This run uses the IHP SG13G2 PDK with a modified .lib file. The gates' delay, capacitance and power values were changed, so the results differ from those of the original IHP SG13G2. The other PDK files (.lef, .gds, wire RC) are unchanged.

`src/rtl/lin_sched_pkg.sv`:
```
// Shared definitions for the LIN schedule executor.
//   - Bit positions of the fields in a 32-bit schedule table entry.
//   - Executor state encoding.
//   - MAX_LEN: largest LIN data length; out-of-range lengths clamp to it.
package lin_sched_pkg;

    localparam int unsigned PID_LSB   = 0;
    localparam int unsigned DIR_BIT   = 6;
    localparam int unsigned LEN_LSB   = 7;
    localparam int unsigned SLOT_LSB  = 11;
    localparam int unsigned VALID_BIT = 30;
    localparam int unsigned END_BIT   = 31;

    localparam logic [3:0] MAX_LEN = 4'd8;

    typedef enum logic [2:0] {
        IDLE,
        FETCH,
        DECODE,
        ISSUE,
        SLOT
    } state_e;

endpackage

```
`src/rtl/lin_slot_timer.sv`:
```
// Loadable slot down-counter driven by the slot time base.
// Ports:
//   clk, reset   - clock, asynchronous active-low reset
//   load_i       - load load_val_i into the counter
//   load_val_i   - slot length in ticks (caller guarantees non-zero)
//   tick_i       - time-base pulse; decrements a non-zero counter
//   clr_i        - force the counter to zero (has priority over load)
//   expire_o     - one-cycle pulse: the tick that consumes the last count
module lin_slot_timer #(
    parameter int unsigned SLOT_W = 8
) (
    input  logic              clk,
    input  logic              reset,
    input  logic              load_i,
    input  logic [SLOT_W-1:0] load_val_i,
    input  logic              tick_i,
    input  logic              clr_i,
    output logic              expire_o
);

    logic [SLOT_W-1:0] cnt_q, cnt_d;

    always_comb begin
        cnt_d = cnt_q;
        if (clr_i) begin
            cnt_d = '0;
        end else if (load_i) begin
            cnt_d = load_val_i;
        end else if (tick_i && (cnt_q != '0)) begin
            cnt_d = cnt_q - 1'b1;
        end
    end

    always_ff @(posedge clk or negedge reset) begin
        if (!reset) begin
            cnt_q <= '0;
        end else begin
            cnt_q <= cnt_d;
        end
    end

    assign expire_o = tick_i && (cnt_q == SLOT_W'(1));

endmodule

```
`src/rtl/lin_schedule_executor.sv`:
```
// LIN schedule executor: walks the schedule table ROM while the master
// controller grants en_operation and read_from_mem, issues one header
// request per valid entry and holds each slot for its programmed tick count.
// Optional feature macro: LIN_SCHED_MISS_CNT_EN adds miss_count.
// Ports:
//   clk, reset        - clock, asynchronous active-low reset
//   en_operation      - run enable
//   read_from_mem     - table-read permission
//   tick              - slot time-base pulse
//   rom_data          - entry at rom_addr (combinational ROM)
//   frame_done/error  - frame engine completion / error pulses
//   rom_addr          - table pointer
//   hdr_start         - one-cycle header request
//   hdr_pid/dir/len   - header fields, held until the next request
//   slot_active       - high for the duration of a slot
//   sched_wrap        - pulse when the pointer returns to entry 0
//   table_empty       - sticky: entry 0 is an end marker
//   err_count         - saturating frame_error count
//   miss_count        - (optional) saturating count of silent slots
module lin_schedule_executor
    import lin_sched_pkg::*;
#(
    parameter int unsigned ADDR_W = 4,
    parameter int unsigned SLOT_W = 8,
    parameter int unsigned ERR_W  = 8
) (
    input  logic              clk,
    input  logic              reset,
    input  logic              en_operation,
    input  logic              read_from_mem,
    input  logic              tick,
    input  logic [31:0]       rom_data,
    input  logic              frame_done,
    input  logic              frame_error,
    output logic [ADDR_W-1:0] rom_addr,
    output logic              hdr_start,
    output logic [5:0]        hdr_pid,
    output logic              hdr_dir,
    output logic [3:0]        hdr_len,
    output logic              slot_active,
    output logic              sched_wrap,
    output logic              table_empty,
    output logic [ERR_W-1:0]  err_count
`ifdef LIN_SCHED_MISS_CNT_EN
    ,
    output logic [7:0]        miss_count
`endif
);

    state_e            state_q, state_d;
    logic [ADDR_W-1:0] ptr_q, ptr_d;
    logic [31:0]       entry_q;
    logic              start_q, start_d;
    logic              wrap_q, wrap_d;
    logic              active_q, active_d;
    logic              empty_q, empty_d;
    logic [5:0]        pid_q;
    logic              dir_q;
    logic [3:0]        len_q;
    logic [ERR_W-1:0]  err_q;
    logic              latch_entry, issue, clr_timer, expire, run;
    logic [3:0]        len_raw, len_clamped;
    logic [SLOT_W-1:0] slot_raw, slot_load;

    assign run         = en_operation && read_from_mem;
    assign len_raw     = entry_q[LEN_LSB +: 4];
    assign len_clamped = ((len_raw == 4'd0) || (len_raw > MAX_LEN)) ? MAX_LEN : len_raw;
    assign slot_raw    = entry_q[SLOT_LSB +: SLOT_W];
    assign slot_load   = (slot_raw == '0) ? SLOT_W'(1) : slot_raw;

    logic unused_entry_bits;
    assign unused_entry_bits = ^entry_q[VALID_BIT-1:SLOT_LSB+SLOT_W];

    lin_slot_timer #(
        .SLOT_W(SLOT_W)
    ) u_timer (
        .clk        (clk),
        .reset      (reset),
        .load_i     (issue),
        .load_val_i (slot_load),
        .tick_i     (tick),
        .clr_i      (clr_timer),
        .expire_o   (expire)
    );

    always_comb begin
        state_d     = state_q;
        ptr_d       = ptr_q;
        start_d     = 1'b0;
        wrap_d      = 1'b0;
        active_d    = active_q;
        empty_d     = empty_q;
        latch_entry = 1'b0;
        issue       = 1'b0;
        clr_timer   = 1'b0;
        case (state_q)
            IDLE: begin
                if (run && !empty_q) state_d = FETCH;
            end
            FETCH: begin
                latch_entry = 1'b1;
                state_d     = DECODE;
            end
            DECODE: begin
                if (entry_q[END_BIT] && (ptr_q == '0)) begin
                    empty_d = 1'b1;
                    state_d = IDLE;
                end else if (entry_q[END_BIT]) begin
                    ptr_d   = '0;
                    wrap_d  = 1'b1;
                    state_d = FETCH;
                end else if (!entry_q[VALID_BIT]) begin
                    ptr_d   = ptr_q + 1'b1;
                    wrap_d  = (ptr_q == '1);
                    state_d = FETCH;
                end else begin
                    state_d = ISSUE;
                end
            end
            ISSUE: begin
                start_d  = 1'b1;
                issue    = 1'b1;
                active_d = 1'b1;
                state_d  = SLOT;
            end
            SLOT: begin
                if (expire) begin
                    active_d = 1'b0;
                    ptr_d    = ptr_q + 1'b1;
                    wrap_d   = (ptr_q == '1);
                    state_d  = FETCH;
                end
            end
            default: state_d = IDLE;
        endcase

        // Losing the run grant overrides every state action: nothing is
        // issued or advanced, so the same entry is re-fetched on resume.
        if ((state_q != IDLE) && !run) begin
            state_d     = IDLE;
            ptr_d       = ptr_q;
            start_d     = 1'b0;
            wrap_d      = 1'b0;
            active_d    = 1'b0;
            empty_d     = empty_q;
            latch_entry = 1'b0;
            issue       = 1'b0;
            clr_timer   = 1'b1;
        end
    end

    always_ff @(posedge clk or negedge reset) begin
        if (!reset) begin
            state_q  <= IDLE;
            ptr_q    <= '0;
            entry_q  <= '0;
            start_q  <= 1'b0;
            wrap_q   <= 1'b0;
            active_q <= 1'b0;
            empty_q  <= 1'b0;
            pid_q    <= '0;
            dir_q    <= 1'b0;
            len_q    <= '0;
            err_q    <= '0;
        end else begin
            state_q  <= state_d;
            ptr_q    <= ptr_d;
            start_q  <= start_d;
            wrap_q   <= wrap_d;
            active_q <= active_d;
            empty_q  <= empty_d;
            if (latch_entry) entry_q <= rom_data;
            if (issue) begin
                pid_q <= entry_q[PID_LSB +: 6];
                dir_q <= entry_q[DIR_BIT];
                len_q <= len_clamped;
            end
            if (frame_error && (err_q != '1)) err_q <= err_q + 1'b1;
        end
    end

`ifdef LIN_SCHED_MISS_CNT_EN
    logic       seen_q;
    logic [7:0] miss_q;
    logic       slot_end;

    assign slot_end = (state_q == SLOT) && run && expire;

    always_ff @(posedge clk or negedge reset) begin
        if (!reset) begin
            seen_q <= 1'b0;
            miss_q <= '0;
        end else begin
            if (issue) begin
                seen_q <= 1'b0;
            end else if ((state_q == SLOT) && (frame_done || frame_error)) begin
                seen_q <= 1'b1;
            end
            // Events on the final slot cycle still count as a response.
            if (slot_end && !(seen_q || frame_done || frame_error) && (miss_q != '1)) begin
                miss_q <= miss_q + 1'b1;
            end
        end
    end

    assign miss_count = miss_q;
`else
    logic unused_frame_done;
    assign unused_frame_done = frame_done;
`endif

    assign rom_addr    = ptr_q;
    assign hdr_start   = start_q;
    assign hdr_pid     = pid_q;
    assign hdr_dir     = dir_q;
    assign hdr_len     = len_q;
    assign slot_active = active_q;
    assign sched_wrap  = wrap_q;
    assign table_empty = empty_q;
    assign err_count   = err_q;

endmodule

```
`config.mk`:
```
export PLATFORM = ihp-sg13g2
export DESIGN_NAME = lin_schedule_executor
export DESIGN_NICKNAME = d
export VERILOG_FILES = /design/src/rtl/lin_sched_pkg.sv /design/src/rtl/lin_slot_timer.sv /design/src/rtl/lin_schedule_executor.sv
export SDC_FILE = /design/constraint.sdc
export NUM_CORES = 1
export LEC_CHECK = 0
export ABC_AREA = 1
export BUFFER_PORTS_ARGS = -buffer_cell sg13g2_buf_2
export CAP_MARGIN = 0
export CORE_UTILIZATION = 49
export DETAILED_ROUTE_END_ITERATION = 8
export LIB_FILES = /design/modified/sg13g2_stdcell_typ_1p20V_25C.lib
export PLACE_DENSITY = 0.77
export SETUP_SLACK_MARGIN = 0.2
export SLEW_MARGIN = 40
export SYNTH_ARGS = -nofsm -noshare
export SYNTH_HDL_FRONTEND = slang
export SYNTH_SLANG_ARGS = --single-unit
```
`constraint.sdc`:
```
create_clock -name clk -period 1.5 [get_ports clk]
set_clock_uncertainty 0.2 [all_clocks]
set_input_delay 0.15 -clock clk [delete_from_list [all_inputs] [get_ports clk]]
set_output_delay 0.15 -clock clk [all_outputs]
set_load 0.1 [all_outputs]
```
`ihp-sg13g2_excerpts/config.mk`:
```
# From ihp-sg13g2/config.mk (excerpt)
# A value set with ?= is a default, which the design's own settings replace.
export DONT_USE_CELLS += \
sg13g2_lgcp_1 \
sg13g2_sighold \
sg13g2_slgcp_1 \
sg13g2_dfrbp_2
export CORE_MARGIN ?= 17.5
export PLACE_DENSITY ?= 0.65
export MIN_ROUTING_LAYER    ?= Metal2
export MAX_ROUTING_LAYER    ?= Metal5
```
`ihp-sg13g2_excerpts/tech.lef`:
```
# From ihp-sg13g2/lef/sg13g2_tech.lef (excerpt)
LAYER Metal1
  TYPE ROUTING ;
  DIRECTION HORIZONTAL ;
  PITCH 0.42 ;
  WIDTH 0.16 ;
END Metal1
LAYER Metal2
  TYPE ROUTING ;
  DIRECTION VERTICAL ;
  PITCH 0.48 ;
  WIDTH 0.20 ;
END Metal2
LAYER Metal3
  TYPE ROUTING ;
  DIRECTION HORIZONTAL ;
  PITCH 0.42 ;
  WIDTH 0.20 ;
END Metal3
LAYER Metal4
  TYPE ROUTING ;
  DIRECTION VERTICAL ;
  PITCH 0.48 ;
  WIDTH 0.20 ;
END Metal4
LAYER Metal5
  TYPE ROUTING ;
  DIRECTION HORIZONTAL ;
  PITCH 0.42 ;
  WIDTH 0.20 ;
END Metal5
# From ihp-sg13g2/lef/sg13g2_stdcell.lef (excerpt)
SITE CoreSite
  CLASS CORE ;
  SIZE 0.48 BY 3.78 ;
END CoreSite
```
`ihp-sg13g2_excerpts/setRC.tcl`:
```
# From ihp-sg13g2/setRC.tcl (excerpt)
# kohm/um and pF/um, for estimates until the routed wires are extracted.
set_layer_rc -layer Metal2 -resistance 2.53519E-03 -capacitance 1.69121E-04
set_layer_rc -layer Metal3 -resistance 1.54329E-03 -capacitance 1.82832E-04
set_layer_rc -layer Metal4 -resistance 6.31424E-04 -capacitance 1.66454E-04
set_layer_rc -layer Metal5 -resistance 6.84051E-04 -capacitance 8.57431E-05
set_wire_rc -signal -resistance 2.07259E-03 -capacitance 1.73072E-04
set_wire_rc -clock -resistance 2.48603E-03 -capacitance 1.44812E-04
```
`ihp-sg13g2_excerpts/modified/cells.lib`:
```
/* Modified .lib (not the original IHP SG13G2 values) */
/* Excerpt of the modified library that the flow read. It holds, for a selection of cell families,
   the type with the most total area after synthesis of the first run. It also covers part of the
   worst setup path after synthesis of the first run. Delay tables are given for some arcs of that
   path, cut to the rows and columns near its slews and loads. The other tables are samples, cut to
   their first index points. Other cells, attributes and tables are omitted. */
/* /design/modified/sg13g2_stdcell_typ_1p20V_25C.lib (modified) */
library (sg13g2_stdcell_typ_1p20V_25C) {
  delay_model : table_lookup;
  capacitive_load_unit (1,pf);
  leakage_power_unit : "1pW";
  time_unit : "1ns";
  voltage_unit : "1V";
  input_threshold_pct_fall : 50;
  input_threshold_pct_rise : 50;
  nom_voltage : 1.2;
  output_threshold_pct_fall : 50;
  output_threshold_pct_rise : 50;
  slew_lower_threshold_pct_fall : 20;
  slew_lower_threshold_pct_rise : 20;
  slew_upper_threshold_pct_fall : 80;
  slew_upper_threshold_pct_rise : 80;
  power_lut_template (POWER_7x7ds1) {
    variable_1 : input_transition_time;
    variable_2 : total_output_net_capacitance;
  }
  lu_table_template (TIMING_DELAY_7x7ds1) {
    variable_1 : input_net_transition;
    variable_2 : total_output_net_capacitance;
  }
  power_lut_template (passive_POWER_7x1ds1) {
    variable_1 : input_transition_time;
  }
  cell (sg13g2_a21oi_1) {
    area : 9.072;
    cell_leakage_power : 62.9624;
    pin (Y) {
      direction : "output";
      function : "!((A1*A2)+B1)";
      timing () {
        related_pin : "A1";
        timing_sense : negative_unate;
        timing_type : combinational;
        cell_rise (TIMING_DELAY_7x7ds1) {
          index_1 ("0.0186, 0.0966, 0.174");
          index_2 ("0.001, 0.0234");
          values ( \
            "0.0497248, 0.189425", \
            "0.0770067, 0.223832", \
            "0.0919408, 0.252759" \
          );
        }
      }
      internal_power () {
        related_pin : "B1";
        rise_power (POWER_7x7ds1) {
          index_1 ("0.0186, 0.0966, 0.174");
          index_2 ("0.001, 0.0234");
          values ( \
            "0.00209454, 0.00251245", \
            "0.00203902, 0.00228001", \
            "0.00218285, 0.00220851" \
          );
        }
      }
    }
    pin (A1) {
      direction : "input";
      capacitance : 0.00247141;
      rise_capacitance : 0.00244845;
      fall_capacitance : 0.00249437;
    }
    pin (A2) {
      direction : "input";
      capacitance : 0.00250058;
      rise_capacitance : 0.00253857;
      fall_capacitance : 0.00246259;
    }
    pin (B1) {
      direction : "input";
      capacitance : 0.0023602;
      rise_capacitance : 0.00241802;
      fall_capacitance : 0.00230239;
    }
  }
  cell (sg13g2_buf_1) {
    area : 7.2576;
    cell_leakage_power : 66.1902;
    pin (X) {
      direction : "output";
      function : "A";
      timing () {
        related_pin : "A";
        timing_sense : positive_unate;
        timing_type : combinational;
        cell_rise (TIMING_DELAY_7x7ds1) {
          index_1 ("0.0186, 0.0966");
          index_2 ("0.001, 0.0234");
          values ( \
            "0.0492039, 0.114162", \
            "0.0821446, 0.147736" \
          );
        }
      }
    }
    pin (A) {
      direction : "input";
      capacitance : 0.00190125;
      rise_capacitance : 0.00192589;
      fall_capacitance : 0.0018766;
    }
  }
  cell (sg13g2_dfrbpq_1) {
    area : 48.9888;
    cell_leakage_power : 439.044;
    pin (Q) {
      direction : "output";
      function : "IQ";
      timing () {
        related_pin : "CLK";
        timing_sense : non_unate;
        timing_type : rising_edge;
        cell_rise (TIMING_DELAY_7x7ds1) {
          index_1 ("0.0186, 0.0966, 0.174");
          index_2 ("0.108, 0.18");
          values ( \
            "0.670737, 0.963528", \
            "0.726572, 1.01955", \
            "0.764041, 1.0569" \
          );
        }
      }
    }
    pin (CLK) {
      direction : "input";
      capacitance : 0.00301895;
      rise_capacitance : 0.00323659;
      fall_capacitance : 0.00276504;
      internal_power () {
        rise_power (passive_POWER_7x1ds1) {
          index_1 ("0.0186, 0.0966");
          values ( \
            "0.0109363, 0.0105539" \
          );
        }
      }
    }
    pin (D) {
      direction : "input";
      capacitance : 0.00154739;
      rise_capacitance : 0.00153639;
      fall_capacitance : 0.00155839;
    }
    pin (RESET_B) {
      direction : "input";
      capacitance : 0.00554446;
      rise_capacitance : 0.00555528;
      fall_capacitance : 0.00553543;
    }
    ff (IQ,IQN) {
      clear : "RESET_B'";
      clocked_on : "CLK";
      next_state : "D";
    }
  }
  cell (sg13g2_inv_1) {
    area : 5.4432;
    cell_leakage_power : 59.853;
    pin (Y) {
      direction : "output";
      function : "!(A)";
      timing () {
        related_pin : "A";
        timing_sense : negative_unate;
        timing_type : combinational;
        cell_fall (TIMING_DELAY_7x7ds1) {
          index_1 ("0.3294, 0.6408, 1.263, 2.5074");
          index_2 ("0.001, 0.0234");
          values ( \
            "0.0946728, 0.300203", \
            "0.122198, 0.411576", \
            "0.158242, 0.566002", \
            "0.205101, 0.767407" \
          );
        }
      }
    }
    pin (A) {
      direction : "input";
      capacitance : 0.0030395;
      rise_capacitance : 0.00309435;
      fall_capacitance : 0.00298465;
    }
  }
  cell (sg13g2_mux2_1) {
    area : 18.144;
    cell_leakage_power : 179.827;
    pin (X) {
      direction : "output";
      function : "(!S*A0)+(S*A1)";
      timing () {
        related_pin : "A0";
        timing_sense : positive_unate;
        timing_type : combinational;
        cell_rise (TIMING_DELAY_7x7ds1) {
          index_1 ("0.0186, 0.0966, 0.174");
          index_2 ("0.001, 0.0234, 0.039");
          values ( \
            "0.0723191, 0.136964, 0.177597", \
            "0.104828, 0.169777, 0.210499", \
            "0.12695, 0.192716, 0.233569" \
          );
        }
      }
    }
    pin (A0) {
      direction : "input";
      capacitance : 0.00222444;
      rise_capacitance : 0.00225841;
      fall_capacitance : 0.00219046;
    }
    pin (A1) {
      direction : "input";
      capacitance : 0.00230769;
      rise_capacitance : 0.00234152;
      fall_capacitance : 0.00227386;
    }
    pin (S) {
      direction : "input";
      capacitance : 0.00404025;
      rise_capacitance : 0.00407727;
      fall_capacitance : 0.00400322;
    }
  }
  cell (sg13g2_nand2_1) {
    area : 7.2576;
    cell_leakage_power : 81.2456;
    pin (Y) {
      direction : "output";
      function : "!(A*B)";
      timing () {
        related_pin : "A";
        timing_sense : negative_unate;
        timing_type : combinational;
        cell_fall (TIMING_DELAY_7x7ds1) {
          index_1 ("0.0966, 0.174, 0.3294, 0.6408");
          index_2 ("0.001, 0.0234");
          values ( \
            "0.074633, 0.233495", \
            "0.0927395, 0.283689", \
            "0.117501, 0.362589", \
            "0.152616, 0.479012" \
          );
        }
      }
    }
    pin (A) {
      direction : "input";
      capacitance : 0.00256848;
      rise_capacitance : 0.0026056;
      fall_capacitance : 0.00253136;
    }
    pin (B) {
      direction : "input";
      capacitance : 0.00265053;
      rise_capacitance : 0.00275547;
      fall_capacitance : 0.00254558;
    }
  }
  cell (sg13g2_nor2_1) {
    area : 7.2576;
    cell_leakage_power : 56.388;
    pin (Y) {
      direction : "output";
      function : "!(A+B)";
      timing () {
        related_pin : "B";
        timing_sense : negative_unate;
        timing_type : combinational;
        cell_rise (TIMING_DELAY_7x7ds1) {
          index_1 ("0.0186, 0.0966");
          index_2 ("0.001, 0.0234");
          values ( \
            "0.036507, 0.172921", \
            "0.0600678, 0.209284" \
          );
        }
      }
      internal_power () {
        related_pin : "B";
        rise_power (POWER_7x7ds1) {
          index_1 ("0.0186, 0.0966");
          index_2 ("0.001, 0.0234, 0.039");
          values ( \
            "0.00178203, 0.00211535, 0.00211735", \
            "0.00171549, 0.00191327, 0.00194161" \
          );
        }
      }
    }
    pin (A) {
      direction : "input";
      capacitance : 0.00301027;
      rise_capacitance : 0.00298206;
      fall_capacitance : 0.00303849;
    }
    pin (B) {
      direction : "input";
      capacitance : 0.00288987;
      rise_capacitance : 0.00296284;
      fall_capacitance : 0.00281689;
    }
  }
  cell (sg13g2_nor2_2) {
    area : 10.8864;
    pin (Y) {
      direction : "output";
      function : "!(A+B)";
      timing () {
        related_pin : "B";
        timing_sense : negative_unate;
        timing_type : combinational;
        cell_rise (TIMING_DELAY_7x7ds1) {
          index_1 ("0.0966, 0.174, 0.3294");
          index_2 ("0.001, 0.0234, 0.039");
          values ( \
            "0.0531324, 0.137239, 0.185323", \
            "0.0640104, 0.166461, 0.218798", \
            "0.0790962, 0.211147, 0.274688" \
          );
        }
      }
    }
    pin (A) {
      direction : "input";
      capacitance : 0.00574529;
      rise_capacitance : 0.00570002;
      fall_capacitance : 0.00579055;
    }
    pin (B) {
      direction : "input";
      capacitance : 0.00554828;
      rise_capacitance : 0.00569361;
      fall_capacitance : 0.00540293;
    }
  }
  cell (sg13g2_o21ai_1) {
    area : 9.072;
    cell_leakage_power : 150.702;
    pin (Y) {
      direction : "output";
      function : "!((A1+A2)*B1)";
      timing () {
        related_pin : "A1";
        timing_sense : negative_unate;
        timing_type : combinational;
        cell_rise (TIMING_DELAY_7x7ds1) {
          index_1 ("0.0186, 0.0966");
          index_2 ("0.001, 0.0234, 0.039");
          values ( \
            "0.0668415, 0.223627, 0.330984", \
            "0.0953483, 0.256032, 0.363672" \
          );
        }
      }
    }
    pin (A1) {
      direction : "input";
      capacitance : 0.0028321;
      rise_capacitance : 0.00290991;
      fall_capacitance : 0.00275429;
    }
    pin (A2) {
      direction : "input";
      capacitance : 0.0028061;
      rise_capacitance : 0.00296313;
      fall_capacitance : 0.00264907;
    }
    pin (B1) {
      direction : "input";
      capacitance : 0.00269609;
      rise_capacitance : 0.00277168;
      fall_capacitance : 0.0026205;
    }
  }
  cell (sg13g2_or2_1) {
    area : 9.072;
    cell_leakage_power : 89.6181;
    pin (X) {
      direction : "output";
      function : "(A+B)";
      timing () {
        related_pin : "A";
        timing_sense : positive_unate;
        timing_type : combinational;
        cell_rise (TIMING_DELAY_7x7ds1) {
          index_1 ("0.0186, 0.0966");
          index_2 ("0.001, 0.0234");
          values ( \
            "0.0529847, 0.115001", \
            "0.0879186, 0.150426" \
          );
        }
      }
    }
    pin (A) {
      direction : "input";
      capacitance : 0.00224656;
      rise_capacitance : 0.00223796;
      fall_capacitance : 0.00225515;
    }
    pin (B) {
      direction : "input";
      capacitance : 0.00209038;
      rise_capacitance : 0.00213755;
      fall_capacitance : 0.0020432;
    }
  }
  cell (sg13g2_xnor2_1) {
    area : 14.5152;
    cell_leakage_power : 167.5;
    pin (Y) {
      direction : "output";
      function : "!(A^B)";
      timing () {
        related_pin : "A";
        timing_sense : non_unate;
        timing_type : combinational;
        cell_rise (TIMING_DELAY_7x7ds1) {
          index_1 ("0.0186, 0.0966, 0.174");
          index_2 ("0.001, 0.0234, 0.039");
          values ( \
            "0.0761545, 0.260981, 0.386886", \
            "0.114713, 0.306016, 0.432431", \
            "0.138666, 0.344914, 0.47242" \
          );
        }
      }
    }
    pin (A) {
      direction : "input";
      capacitance : 0.00607153;
      rise_capacitance : 0.00610738;
      fall_capacitance : 0.00603569;
    }
    pin (B) {
      direction : "input";
      capacitance : 0.00549537;
      rise_capacitance : 0.00551838;
      fall_capacitance : 0.00547237;
    }
  }
}
```
Results with the modified .lib:
# Yosys cells after proc, flatten, opt, wreduce, memory -nomap -nowiden
# Index checks and enable logic that the tools add are counted.
dict set report totals {
  register_bits 70
  latchBits 0
  ramBits 0
  mem_bits_ro 0
  elab_cells 83
  mem_count 0
}
dict set report classes {
  add_sub_neg 3
  mul 0
  div_mod_pow 0
  order_cmp 1
  n_eq_ne 12
  n_shift 0
  muxes 31
  n_bitwise 1
  n_reduce_logical 23
}
# cell n
set ops {}
lappend ops {{two-way mux 8 bit} 4}
lappend ops {{two-way mux 4 bit} 5}
lappend ops {{case mux 3 bit (5 select lines)} 1}
lappend ops {{two-way mux 1 bit} 12}
lappend ops {{two-way mux 3 bit} 3}
lappend ops {{!= test 3 bit (second input constant)} 3}
lappend ops {{nonzero test 3 bit} 3}
lappend ops {{adder 8 x 1 -> 8 bit (second input constant)} 1}
lappend ops {{equality test 8 x 1 -> 1 bit (second input constant)} 1}
lappend ops {{zero test 4 bit} 2}
lappend ops {{zero test 8 bit} 1}
lappend ops {{!= test 8 bit (second input constant)} 1}
lappend ops {{case mux 4 bit (2 select lines)} 1}
lappend ops {{nonzero test 8 bit} 1}
lappend ops {{subtractor 8 x 1 -> 8 bit (second input constant)} 1}
lappend ops {{logical AND 1 bit} 7}
lappend ops {{equality test 3 x 2 -> 1 bit (second input constant)} 2}
lappend ops {{two-way mux 2 bit} 3}
lappend ops {{AND reduction 5 bit} 1}
lappend ops {{adder 4 x 1 -> 4 bit (second input constant)} 1}
lappend ops {{equality test 4 bit (second input constant)} 1}
lappend ops {{> comparator 4 bit (second input constant)} 1}
lappend ops {{!= test 2 bit (second input constant)} 2}
lappend ops {{case mux 1 bit (2 select lines)} 2}
lappend ops {{9 further kinds} 11}

# Longest topological paths before layout
# Gate-level depths: netlist of the first run.
dict set report logic_depth {
  word_depth 6
  mapped_depth 8
}

# Cells and area by module
# From an unflattened synthesis of the first run, not the netlist that was laid out.
dict set report hier_totals {
  cells_unflattened 345
  hier_area_um2 5252.6
}
# mod instances cells_each area_per_inst_um2
set by_module_without_submodules {}
lappend by_module_without_submodules {lin_schedule_executor 1 262 4238.4}
lappend by_module_without_submodules {lin_slot_timer 1 83 1014.2}

# Worst setup path after synthesis of the first run
# OpenSTA, ideal clock, no wires.
dict set report synth_timing {
  path_kind {flip-flop to flip-flop}
  startpoint {register err_q[2] (netlist: err_count[2])}
  endpoint {register err_q[1] (netlist: err_count[1])}
  setup_time_ps 180
  t_arrival_ps 1687
  required_time_ps 1120
  slack_ps -567
  path_stages_with_launch 8
  path_buffers 0
  period_less_slack_ps 2067
  path_cell_list {dfrbpq_1 -> inv_1 -> nor4_2 -> nand2_1 -> nor2_2 -> nor2_1 -> nor2_1 -> nor2_1}
}
dict set report synth_via {
  elab_chain_len 2
}
# item line_no
set synth_lines {}
lappend synth_lines {{start, declared} lin_schedule_executor.sv:60} ;# logic [ERR_W-1:0] err_q;
lappend synth_lines {{start signal, assigned} lin_schedule_executor.sv:178} ;# if (frame_error && (err_q != '1)) err_q <= err_q + 1'b1;
lappend synth_lines {{!= test 8 bit} lin_schedule_executor.sv:178}
lappend synth_lines {{logical AND 1 bit} lin_schedule_executor.sv:178}
# No other way between the ends.
# A chain may end at the register's enable or synchronous reset.

# Final worst setup path of the first run
dict set report layout_timing {
  startpoint {register state_q[2]}
  endpoint {register u_timer.cnt_q[7]}
}
dict set report layout_via {
  elab_chain_len 5
  elab_cells_between_ends 9
}
# item line_no
set layout_lines {}
lappend layout_lines {{start, declared} lin_schedule_executor.sv:50} ;# state_e state_q, state_d;
lappend layout_lines {{start signal, assigned} lin_schedule_executor.sv:166} ;# state_q <= state_d;
lappend layout_lines {{equality test 3 x 2 -> 1 bit or nonzero test 3 bit (tied branches)} {lin_schedule_executor.sv:96, lin_schedule_executor.sv:139}}
lappend layout_lines {{two-way mux 1 bit or logical AND 1 bit (tied branches)} {lin_schedule_executor.sv:96, lin_schedule_executor.sv:139}}
lappend layout_lines {{two-way mux 1 bit} lin_schedule_executor.sv:139} ;# if ((state_q != IDLE) && !run) begin
lappend layout_lines {{two-way mux 8 bit} lin_slot_timer.sv:27} ;# end else if (load_i) begin
lappend layout_lines {{two-way mux 8 bit} lin_slot_timer.sv:25} ;# if (clr_i) begin
lappend layout_lines {{end signal, assigned} lin_slot_timer.sv:38} ;# cnt_q <= cnt_d;
lappend layout_lines {{end, declared} lin_slot_timer.sv:21} ;# logic [SLOT_W-1:0] cnt_q, cnt_d;
# Parallel ways exist; a longest one is shown, timed or not.

# Cells and area after synthesis of the first run, for the excerpt's cell types
# lib_cell n area_um2
set synth_cells_by_type {}
lappend synth_cells_by_type {dfrbpq_1 59 2890.3}
lappend synth_cells_by_type {nor2_1 73 529.8}
lappend synth_cells_by_type {a21oi_1 46 417.3}
lappend synth_cells_by_type {inv_1 44 239.5}
lappend synth_cells_by_type {o21ai_1 22 199.6}
lappend synth_cells_by_type {nand2_1 23 166.9}
lappend synth_cells_by_type {mux2_1 5 90.7}
lappend synth_cells_by_type {xnor2_1 5 72.6}
lappend synth_cells_by_type {buf_1 7 50.8}
lappend synth_cells_by_type {or2_1 4 36.3}
lappend synth_cells_by_type {nor2_2 2 21.8}
lappend synth_cells_by_type {{other types (16)} 52 544.3}
lappend synth_cells_by_type {total 342 5259.9}

# Slew, load and delay along the worst setup path after synthesis of the first run
# OpenSTA, ideal clock, no wires.
dict set report synth_path_start {
  path_kind {flip-flop to flip-flop}
  launch_clock_arrival_ns 0.0000
}
# lib_cell pins edge_in_out in_slew_ns output_load_pF arc_delay_ns
set synth_path_arcs {}
lappend synth_path_arcs {dfrbpq_1 {CLK -> Q} {rise -> rise} 0.0000 0.1122 0.6744}
lappend synth_path_arcs {inv_1 {A -> Y} {rise -> fall} 0.6749 0.0115 0.2634}
lappend synth_path_arcs {nor4_2 {A -> Y} {fall -> rise} 0.2133 0.0142 0.2473}
lappend synth_path_arcs {nand2_1 {A -> Y} {rise -> fall} 0.2053 0.0054 0.1374}
lappend synth_path_arcs {nor2_2 {B -> Y} {fall -> rise} 0.1713 0.0177 0.1395}
lappend synth_path_arcs {nor2_1 {B -> Y} {rise -> fall} 0.1175 0.0166 0.1070}
lappend synth_path_arcs {nor2_1 {B -> Y} {fall -> rise} 0.0879 0.0030 0.0704}
lappend synth_path_arcs {nor2_1 {B -> Y} {rise -> fall} 0.1049 0.0016 0.0478}
dict set report synth_capture {
  t_arrival_ns 1.6872
  required_time_ns 1.1201
  slack_ns -0.5671
}

Results with the modified .lib:
==> out/metrics.csv, run 1 <==
metric,value,unit
Metal2 WL,7290,um
Reg power frac,43.9,%
Peak VDD IR,10.4,mV
Slew headroom,89.0,%
max-fanout violation count,1,
RSZ-0062 raised after global routing,true,
WHS,151,ps
cts bufs inserted,17,
#FFs+latches synth,59,
Clk Tree Root Cell,buf_4,
Top Ports,66,
first-pass GRT wire length,19400,um
syn_area_per_cell,15.4,um^2
Tot GR Track Use,9.03,%
number of detailed-route iterations in the first pass,4,
Core ar.,0.0105,mm^2
power share of the combinational group,36.4,%
nets,572,
area grow syn2layout,58.9,%
syn_nets,381,
net switching power,2.52,mW
Starting Density,49.9,%
Fin. Hold Viols,0,
share of cells above drive strength 1,46.3,%
cell row count,27,
Metal3 wire length,4890,um
Hold Crit Start,tick,
Die ar.,0.0192,mm^2
Leakage,153,nW
worst-path maximum fanout,4,
Internal Pwr Total,4.69,mW
clock latency at the later pin of the worst-skew pair,300,ps
Layout Utilization,79.3,%
H-tree depth,4,
Yosys top cell area share,55.0,%
Max Cap Viol,0,
WL/cell,24.6,um
Via-to-Cell Ratio,5.77,
WL final,13500,um
Synth Instances,342,
crit path time final,1550,ps
CTS tree,done,
most frequent cell after synthesis,nor2_1,
failing checks,"fanout limit, setup timing",
kind of critical path,reg2reg,
endpoints failing setup,11,
min-delay worst type,in2reg,
Antenna diodes,0,
f_max,647,MHz
crit path capture type,flip-flop,
reg2reg start,state_q[2]$_DFFE_PN0P_,
sequential-to-total area share from yosys stat,55.0,%
Starting DRT DRC Count,299,
pin count of the biggest net entering global routing,17,
Final Wtd Congestion,0.521,
Setup crit start,state_q[2]$_DFFE_PN0P_,
Reg2Reg Depth,9,
vias in the first global route,2967,
DRC,0,
Worst-path clk slew,30,ps
hpwl dp,7090,um
Clock Tree Buf Depth,2,
initial antenna violation count,0,
Metal4 wire length,1280,um
Synth area leader,dfrbpq_1,
Sw Share,35.0,%
CTS sink cnt,59,
largest cells by area after synthesis,"dfrbpq_1 55%, nor2_1 10%, a21oi_1 7.9%, inv_1 4.6%, o21ai_1 3.8%",
Slew @ Worst Pin,276,ps
post-synthesis cell type count,27,
grt total ovfl,0,
CP startpoint kind,flip-flop,
WHS Path Cells,5,
Top Metal Used,Metal5,
clock power share,19.6,%
final setup TNS,-233,ps
Port Buffer Count,53,
CP required,1410,ps
DR vias,3150,
pwr/cell area,863,mW/mm^2
Antenna Violating Nets Remaining,0,
Post-Syn Area,0.00526,mm^2
worst setup margin,-45.9,ps
Die Span Y,139,um
"top cells by count, synth","73 x nor2_1, 59 x dfrbpq_1, 46 x a21oi_1",
Main synth FF type,dfrbpq_1,
Die X-Extent,139,um
Synth Warn #,1,
Final Max Tran Viols,0,
Final Cycle Share,103,%
Taps Inserted,0,
pre-CTS setup slack,-4.78,ps
status,"complete, but fails checks",
Critical Path AT,1450,ps
==> power by group through the flow <==
stage          clock network [mW]  registers [mW]  logic, mW
6_report                     1.42            3.17       2.63
4_1_cts                      1.43            3.13       2.31
3_3_place_gp                    0            3.14       1.97
3_5_place_dp                    0            3.16       2.01
5_1_grt                      1.52            3.21       2.82
2_1_floorplan                   0            3.83      0.864
==> final cells by class <==
cell class	instances	area, um^2
Clock buffer	32	537
Fill cell	351	2180
Inverter	46	299
Multi-Input combinational cell	227	2460
Sequential cell	59	2920
Timing Repair Buffer	182	2140
==> kinds of logic (layout without fill, tap and decap cells) <==
logic type	count (synthesis)	count (layout)	share of synthesized area, %
AOI/OAI and AO/OA	71	71	12.4
xor gates and xnor gates	6	6	1.66
buffers and inverters	56	260	6.42
DFF	59	59	55.0
muxes	5	5	1.72
and+or+nand+nor	145	145	22.8
==> placed cells by master (no fill, tap or decap), types with 19 or more instances in the layout <==
master and count:
a21oi_1 21, a21oi_2 25, buf_1 71, buf_2 75, buf_8 30, dfrbpq_1 44, dlygate4sd3_1 23, inv_1 31
nand2_2 19, nor2_1 35, nor2_2 40, o21ai_1 22
==> per-layer routing <==
metal,GRT usage [%],up-vias
Metal3,12.3,167
Metal4,0.948,2
Metal1,-,1548
Metal5,0,-
Metal2,24.6,1433
==> metrics by stage <==
step | instances | cell area (um^2) | power, mW
after floorplan | 342 | 5450 | 4.69
after global placement | 426 | 6080 | 5.11
after detailed placement | 426 | 6080 | 5.17
after CTS | 528 | 7930 | 6.88
after global routing | 546 | 8360 | 7.54
final | 546 | 8360 | 7.21
==> flip-flops by register name (all words and copies together) (netlist names) <==
name,count
hdr_pid,6
hdr_len,4
hdr_dir,1
hdr_start,1
state_q,3
sched_wrap,1
table_empty,1
entry_q,21
err_count,8
u_timer.cnt_q,8
rom_addr,4
slot_active,1
==> critical path, stage by stage (launching register included) <==
cell and delay [ps]:
dfrbpq_2 280, inv_4 50, nand2_2 70, buf_2 90, nor3_2 110, nor2_2 80, buf_1 80, o21ai_1 100
nand2_1 150, o21ai_1 120
==> final timing paths <==
kind	endpoint	slack, ps
min in group asynchronous	state_q[2]$_DFFE_PN0P_	310
min reg2reg	hdr_len[1]$_DFFE_PN0P_	220
max in group asynchronous	rom_addr[0]$_DFFE_PN0P_	360
max reg2reg	u_timer.cnt_q[7]$_DFFE_PN0P_	-50
min	u_timer.cnt_q[6]$_DFFE_PN0P_	150
max	u_timer.cnt_q[7]$_DFFE_PN0P_	-50
==> repair_timing <==
item	in CTS	in global routing
pin swaps	33	19
resized for setup	103	55
endpoints found under the setup margin	57	60
setup buffers	47	18
hold endpoints to repair	26	0
hold buffers	23	0
Note: power is estimated with default switching activity, not from simulation.
==> inputs of run 2 (changes only) <==
--- a/config.mk
+++ b/config.mk
@@ -11,7 +11,7 @@
 export CORE_UTILIZATION = 49
 export DETAILED_ROUTE_END_ITERATION = 8
 export LIB_FILES = /design/modified/sg13g2_stdcell_typ_1p20V_25C.lib
-export PLACE_DENSITY = 0.77
+export PLACE_DENSITY = 0.85
 export SETUP_SLACK_MARGIN = 0.2
 export SLEW_MARGIN = 40
 export SYNTH_ARGS = -nofsm -noshare
Results with the modified .lib:
==> run 2 against run 1 <==
- the flow still finishes with violations (fanout limit, setup timing)
- critical path depth unchanged
- via count increased by 11%
- non-clock buffer count decreased by 4
- combinational power increased by 9.5%
- largest cell class unchanged
- critical path type unchanged
- design area increased by 3.5%
- global-route usage increased by 0.063 points
- sequential cell count unchanged
==> out/metrics.csv, run 2 (same netlist as run 1, synthesis figures left out) <==
metric,value,unit
status,"complete, but fails checks",
failing checks,"fanout limit, setup timing",
number of detailed-route iterations in the first pass,5,
first-pass GRT wire length,19300,um
Core ar.,0.0105,mm^2
reg2reg start,state_q[2]$_DFFE_PN0P_,
Slew headroom,88.9,%
Fin. Hold Viols,0,
crit path buf inv count,5,
Metal4 wire length,1890,um
Setup crit start,state_q[2]$_DFFE_PN0P_,
min-delay worst type,in2reg,
hpwl dp,7560,um
kind of critical path,reg2reg,
Metal3 wire length,6290,um
Starting DRT DRC Count,391,
crit path capture type,flip-flop,
worst setup margin,-132,ps
Max Cap Viol,0,
CTS sink cnt,59,
Clock Tree Buf Depth,2,
clock latency at the later pin of the worst-skew pair,310,ps
grt total ovfl,0,
Port Buffer Count,53,
worst reg2reg endpoint,hdr_len[0]$_DFFE_PN0P_,
nets,568,
Leakage,150,nW
area grow syn2layout,64.4,%
Peak VDD IR,8.21,mV
Antenna Violating Nets Remaining,0,
Placed Area,0.00607,mm^2
Top Ports,66,
DRC,0,
Power Total,7.56,mW
cell chain of the critical path,"inv_4, nand2_2, nor3_2, buf_1, buf_2, buf_8, buf_16, nand3_1, o21ai_1",
share of cells above drive strength 1,49.8,%
Die Span Y,139,um
Storage cell area,0.00292,mm^2
endpoints failing setup,21,
"most common cell after layout, fill and taps aside",buf_2,
Die X-Extent,139,um
pwr/cell area,874,mW/mm^2
max-fanout violation count,1,
vias in the first global route,2957,
Via-to-Cell Ratio,6.42,
"Largest delay share family, worst path",simple AND/OR/NAND/NOR gates,
final setup TNS,-1230,ps
Clk Tree Root Cell,buf_4,
Die ar.,0.0192,mm^2
crit path time final,1630,ps
RSZ-0062 raised after global routing,true,
cell row count,27,
Hold Crit Start,en_operation,
Taps Inserted,0,
Crit path largest cell delay,290,ps
Worst-path clk slew,30,ps
cts bufs inserted,17,
design area,0.00865,mm^2
initial antenna violation count,0,
Layout Utilization,82.1,%
Layout fillers,310,
Metal2 WL,8740,um
worst-path maximum fanout,5,
pin count of the biggest net entering global routing,17,
Worst path slowest cell,dfrbpq_2,
Starting Density,49.9,%
Final Cycle Share,109,%
H-tree depth,4,
CP endpoint,hdr_len[0]$_DFFE_PN0P_,
reg2reg setup slack,-130,ps
WL/cell,31.3,um
DR vias,3482,
WL final,17000,um
Slew @ Worst Pin,278,ps
most frequent cells in the layout,"68 x buf_2, 64 x buf_1, 48 x nor2_2",
CP startpoint kind,flip-flop,
number of cells on the critical path,9,
CP required,1410,ps
Final Max Tran Viols,0,
Final Wtd Congestion,0.519,
CTS tree,done,
f_max,613,MHz
Reg with most FFs,entry_q,
max reg flops,21,
Tot GR Track Use,9.09,%
Critical Path AT,1540,ps
Antenna diodes,0,
Reg2Reg Depth,9,
multi-input logic area,0.00251,mm^2
Top Metal Used,Metal5,
run 2: cell count changes in the layout (fill, tap and decap cells not counted), sizes merged:
| cell | delta |
|---|---|
| buf | -4 |
run 2: timing repair:
action	4_1_cts	5_1_grt
pin swaps	15	32
setup buffers	34	29
setup endpoints to repair	56	61
resized for setup	70	123
endpoints found under the hold margin	25	0
hold buffers	23	0
run 2: metal layers:
metal | vias up | track usage [%]
Metal1 | 1550 | -
Metal2 | 1654 | 25.8
Metal5 | - | 0
Metal3 | 271 | 11.6
Metal4 | 7 | 0.899
run 2: cell type report:
| class | instances | area share (%) |
|---|---|---|
| inverters | 46 | 3.63 |
| repair buffers | 178 | 27.4 |
| clock buffers | 32 | 6.21 |
| multi-input cells | 227 | 29.1 |
| flip-flops and latches | 59 | 33.8 |
run 2: worst min-delay path by stage:
stage	end	slack, ps	cells past startpoint
after floorplan	err_count[5]$_DFFE_PN0P_	70	2
after global placement	entry_q[6]$_DFFE_PN0P_	150	3
after detailed placement	entry_q[31]$_DFFE_PN0P_	150	3
after CTS	state_q[0]$_DFFE_PN0P_	40	5
after global routing	state_q[0]$_DFFE_PN0P_	110	5
final	state_q[0]$_DFFE_PN0P_	120	5
run 2: worst reg2reg max path, stage by stage (launching register included):
cell      delay (ps)
dfrbpq_2         290
inv_4             60
nand2_2           90
nor3_2           180
buf_1            120
buf_2             90
buf_8             90
buf_16            70
nand3_1          150
o21ai_1           90
run 2: through the flow:
step                instances  hold slack [ps]  setup slack, ps
finish                    542              120             -132
global route              542              110             -193
CTS                       513             43.8             75.4
detailed placement        424              153            -33.9
global placement          424              146             37.6
floorplan                 342             74.5             -226
run 2: power by group:
part           internal (mW)  switching (mW)
clock network          0.934           0.544
registers               2.88           0.317
logic                  0.989            1.89
total                   4.81            2.75
==> inputs of run 3 (changes only) <==
--- a/config.mk
+++ b/config.mk
@@ -8,10 +8,11 @@
 export ABC_AREA = 1
 export BUFFER_PORTS_ARGS = -buffer_cell sg13g2_buf_2
 export CAP_MARGIN = 0
-export CORE_UTILIZATION = 49
+export CORE_UTILIZATION = 55
 export DETAILED_ROUTE_END_ITERATION = 8
 export LIB_FILES = /design/modified/sg13g2_stdcell_typ_1p20V_25C.lib
-export PLACE_DENSITY = 0.85
+export MAX_ROUTING_LAYER = Metal4
+export PLACE_DENSITY = 0.9
 export SETUP_SLACK_MARGIN = 0.2
 export SLEW_MARGIN = 40
 export SYNTH_ARGS = -nofsm -noshare
==> constraint.sdc (replaced) <==
create_clock -name clk -period 2.05 [get_ports clk]
set_clock_uncertainty 0.2 [all_clocks]
set_input_delay 0.205 -clock clk [delete_from_list [all_inputs] [get_ports clk]]
set_output_delay 0.205 -clock clk [all_outputs]
set_load 0.1 [all_outputs]
Results with the modified .lib:
==> run 3 against run 2 <==
- the run ends with fanout limit unresolved
- register-to-register slack better by 450 ps
- maximum frequency fell by 6.0%
- non-clock buffer count down 71
- sequential power is 28% lower
- via count shrank 24%
- sequential cell count did not move
- clock power fell by 31%
- utilization down 8.1 points
- critical path type unchanged
- highest routed layer is now Metal4
==> out/metrics.csv, run 3 (same netlist as run 1, synthesis figures left out) <==
metric,value,unit
Final Max Tran Viols,0,
Worst Hold End,state_q[2]$_DFFE_PN0P_,
PostCTS Resize Cnt,0,
Antenna diodes,0,
f_max,576,MHz
Die Span Y,133,um
Max Cap Viol,0,
Tot GR Track Use,11.7,%
status,"complete, but fails checks",
Leakage,134,nW
initial antenna violation count,0,
crit path capture type,flip-flop,
vias in the first global route,2601,
kind of critical path,reg2reg,
Via-to-Cell Ratio,5.63,
Starting DRT DRC Count,291,
first-pass GRT wire length,16500,um
clock latency at the later pin of the worst-skew pair,300,ps
WHS Path Cells,4,
Reg with most FFs,entry_q,
failing checks,fanout limit,
Placed Cells,410,
cell row count,25,
Reg2Reg Depth,7,
grt total ovfl,0,
most frequent cells in the layout,"73 x nor2_1, 55 x buf_2, 50 x dfrbpq_1",
Fin. Hold Viols,0,
pin count of the biggest net entering global routing,17,
Top Ports,66,
crit path time final,1740,ps
final std cells w/o fill,471,
reg2reg start,state_q[0]$_DFFE_PN0P_,
endpoints failing setup,0,
Starting Density,57.1,%
Final Cycle Share,84.7,%
Worst-path clk slew,30,ps
Final Wtd Congestion,0.614,
nets,497,
Die X-Extent,133,um
Clock Tree Buf Depth,2,
worst-path maximum fanout,8,
WL final,10300,um
DRC,0,
CTS sink cnt,59,
"most common cell after layout, fill and taps aside",nor2_1,
DR vias,2651,
share of cells above drive strength 1,21.0,%
Port Buffer Count,53,
RSZ-0062 raised after global routing,true,
Slew @ Worst Pin,277,ps
CP required,1940,ps
CP startpoint kind,flip-flop,
Peak VDD IR,5.60,mV
Die ar.,0.0176,mm^2
Core ar.,0.00921,mm^2
max reg flops,21,
WL/cell,21.8,um
cts bufs inserted,17,
pre-CTS setup slack,329,ps
Taps Inserted,0,
worst setup margin,314,ps
Critical Path AT,1630,ps
final setup TNS,0,ps
reg2reg setup slack,310,ps
worst reg2reg endpoint,hdr_pid[4]$_DFFE_PN0P_,
CTS tree,done,
H-tree depth,4,
pwr/cell area,701,mW/mm^2
Clk Tree Root Cell,buf_4,
area grow syn2layout,29.6,%
number of detailed-route iterations in the first pass,4,
Antenna Violating Nets Remaining,0,
Hold Crit Start,en_operation,
hpwl dp,7270,um
Slew headroom,88.9,%
max-fanout violation count,1,
Layout Utilization,74.0,%
min-delay worst type,in2reg,
run 3: timing repair:
item / CTS / global route
endpoints found under the setup margin: 0 / 14
hold endpoints to repair: 25 / 0
setup buffers: 0 / 6
hold buffers: 23 / 0
run 3: final cells by class:
type | instances | area [um^2]
Inverter | 46 | 254
Multi-Input combinational cell | 227 | 2030
Sequential cell | 59 | 2910
Fill cell | 385 | 2390
Clock buffer | 32 | 537
Timing Repair Buffer | 107 | 1090
run 3: how the worst max path moves through the flow:
| stage | from | cells past startpoint | slack [ps] | endpoint |
|---|---|---|---|---|
| 2_1_floorplan | err_count[2]$_DFFE_PN0P_ | 7 | 280 | err_count[1]$_DFFE_PN0P_ |
| 3_3_place_gp | read_from_mem | 7 | 340 | entry_q[7]$_DFFE_PN0P_ |
| 3_5_place_dp | read_from_mem | 7 | 330 | entry_q[7]$_DFFE_PN0P_ |
| 4_1_cts | state_q[0]$_DFFE_PN0P_ | 7 | 300 | hdr_pid[4]$_DFFE_PN0P_ |
| 5_1_grt | state_q[0]$_DFFE_PN0P_ | 7 | 150 | hdr_pid[4]$_DFFE_PN0P_ |
| 6_report | state_q[0]$_DFFE_PN0P_ | 7 | 310 | hdr_pid[4]$_DFFE_PN0P_ |
run 3: layer usage:
| metal | up-vias | wire length (um) | global-route usage [%] |
|---|---|---|---|
| Metal1 | 1394 | - | - |
| Metal4 | 0 | 506 | 0 |
| Metal5 | - | 0 | - |
| Metal2 | 1163 | 6070 | 24.5 |
| Metal3 | 94 | 3680 | 10.9 |
run 3: worst max-delay path, cell delays in order (launching register included):
cell	delay, ps
dfrbpq_1	330
inv_1	130
nor3_2	210
buf_2	190
buf_1	130
buf_1	150
nor2_1	60
a21oi_1	110
run 3: where the power goes:
part / switching, mW / internal, mW / total (mW)
clock: 0.341 / 0.683 / 1.02
combinational: 1.03 / 0.418 / 1.45
sequential: 0.202 / 2.10 / 2.30
run 3: metrics by stage:
stage                     power, mW  hold slack [ps]  area, um^2
after detailed placement       3.72              197        5860
after global routing           5.01             26.1        6810
after CTS                      4.78             21.6        6770
after floorplan                3.38              130        5280
final                          4.78             26.0        6810
after global placement         3.65              190        5860
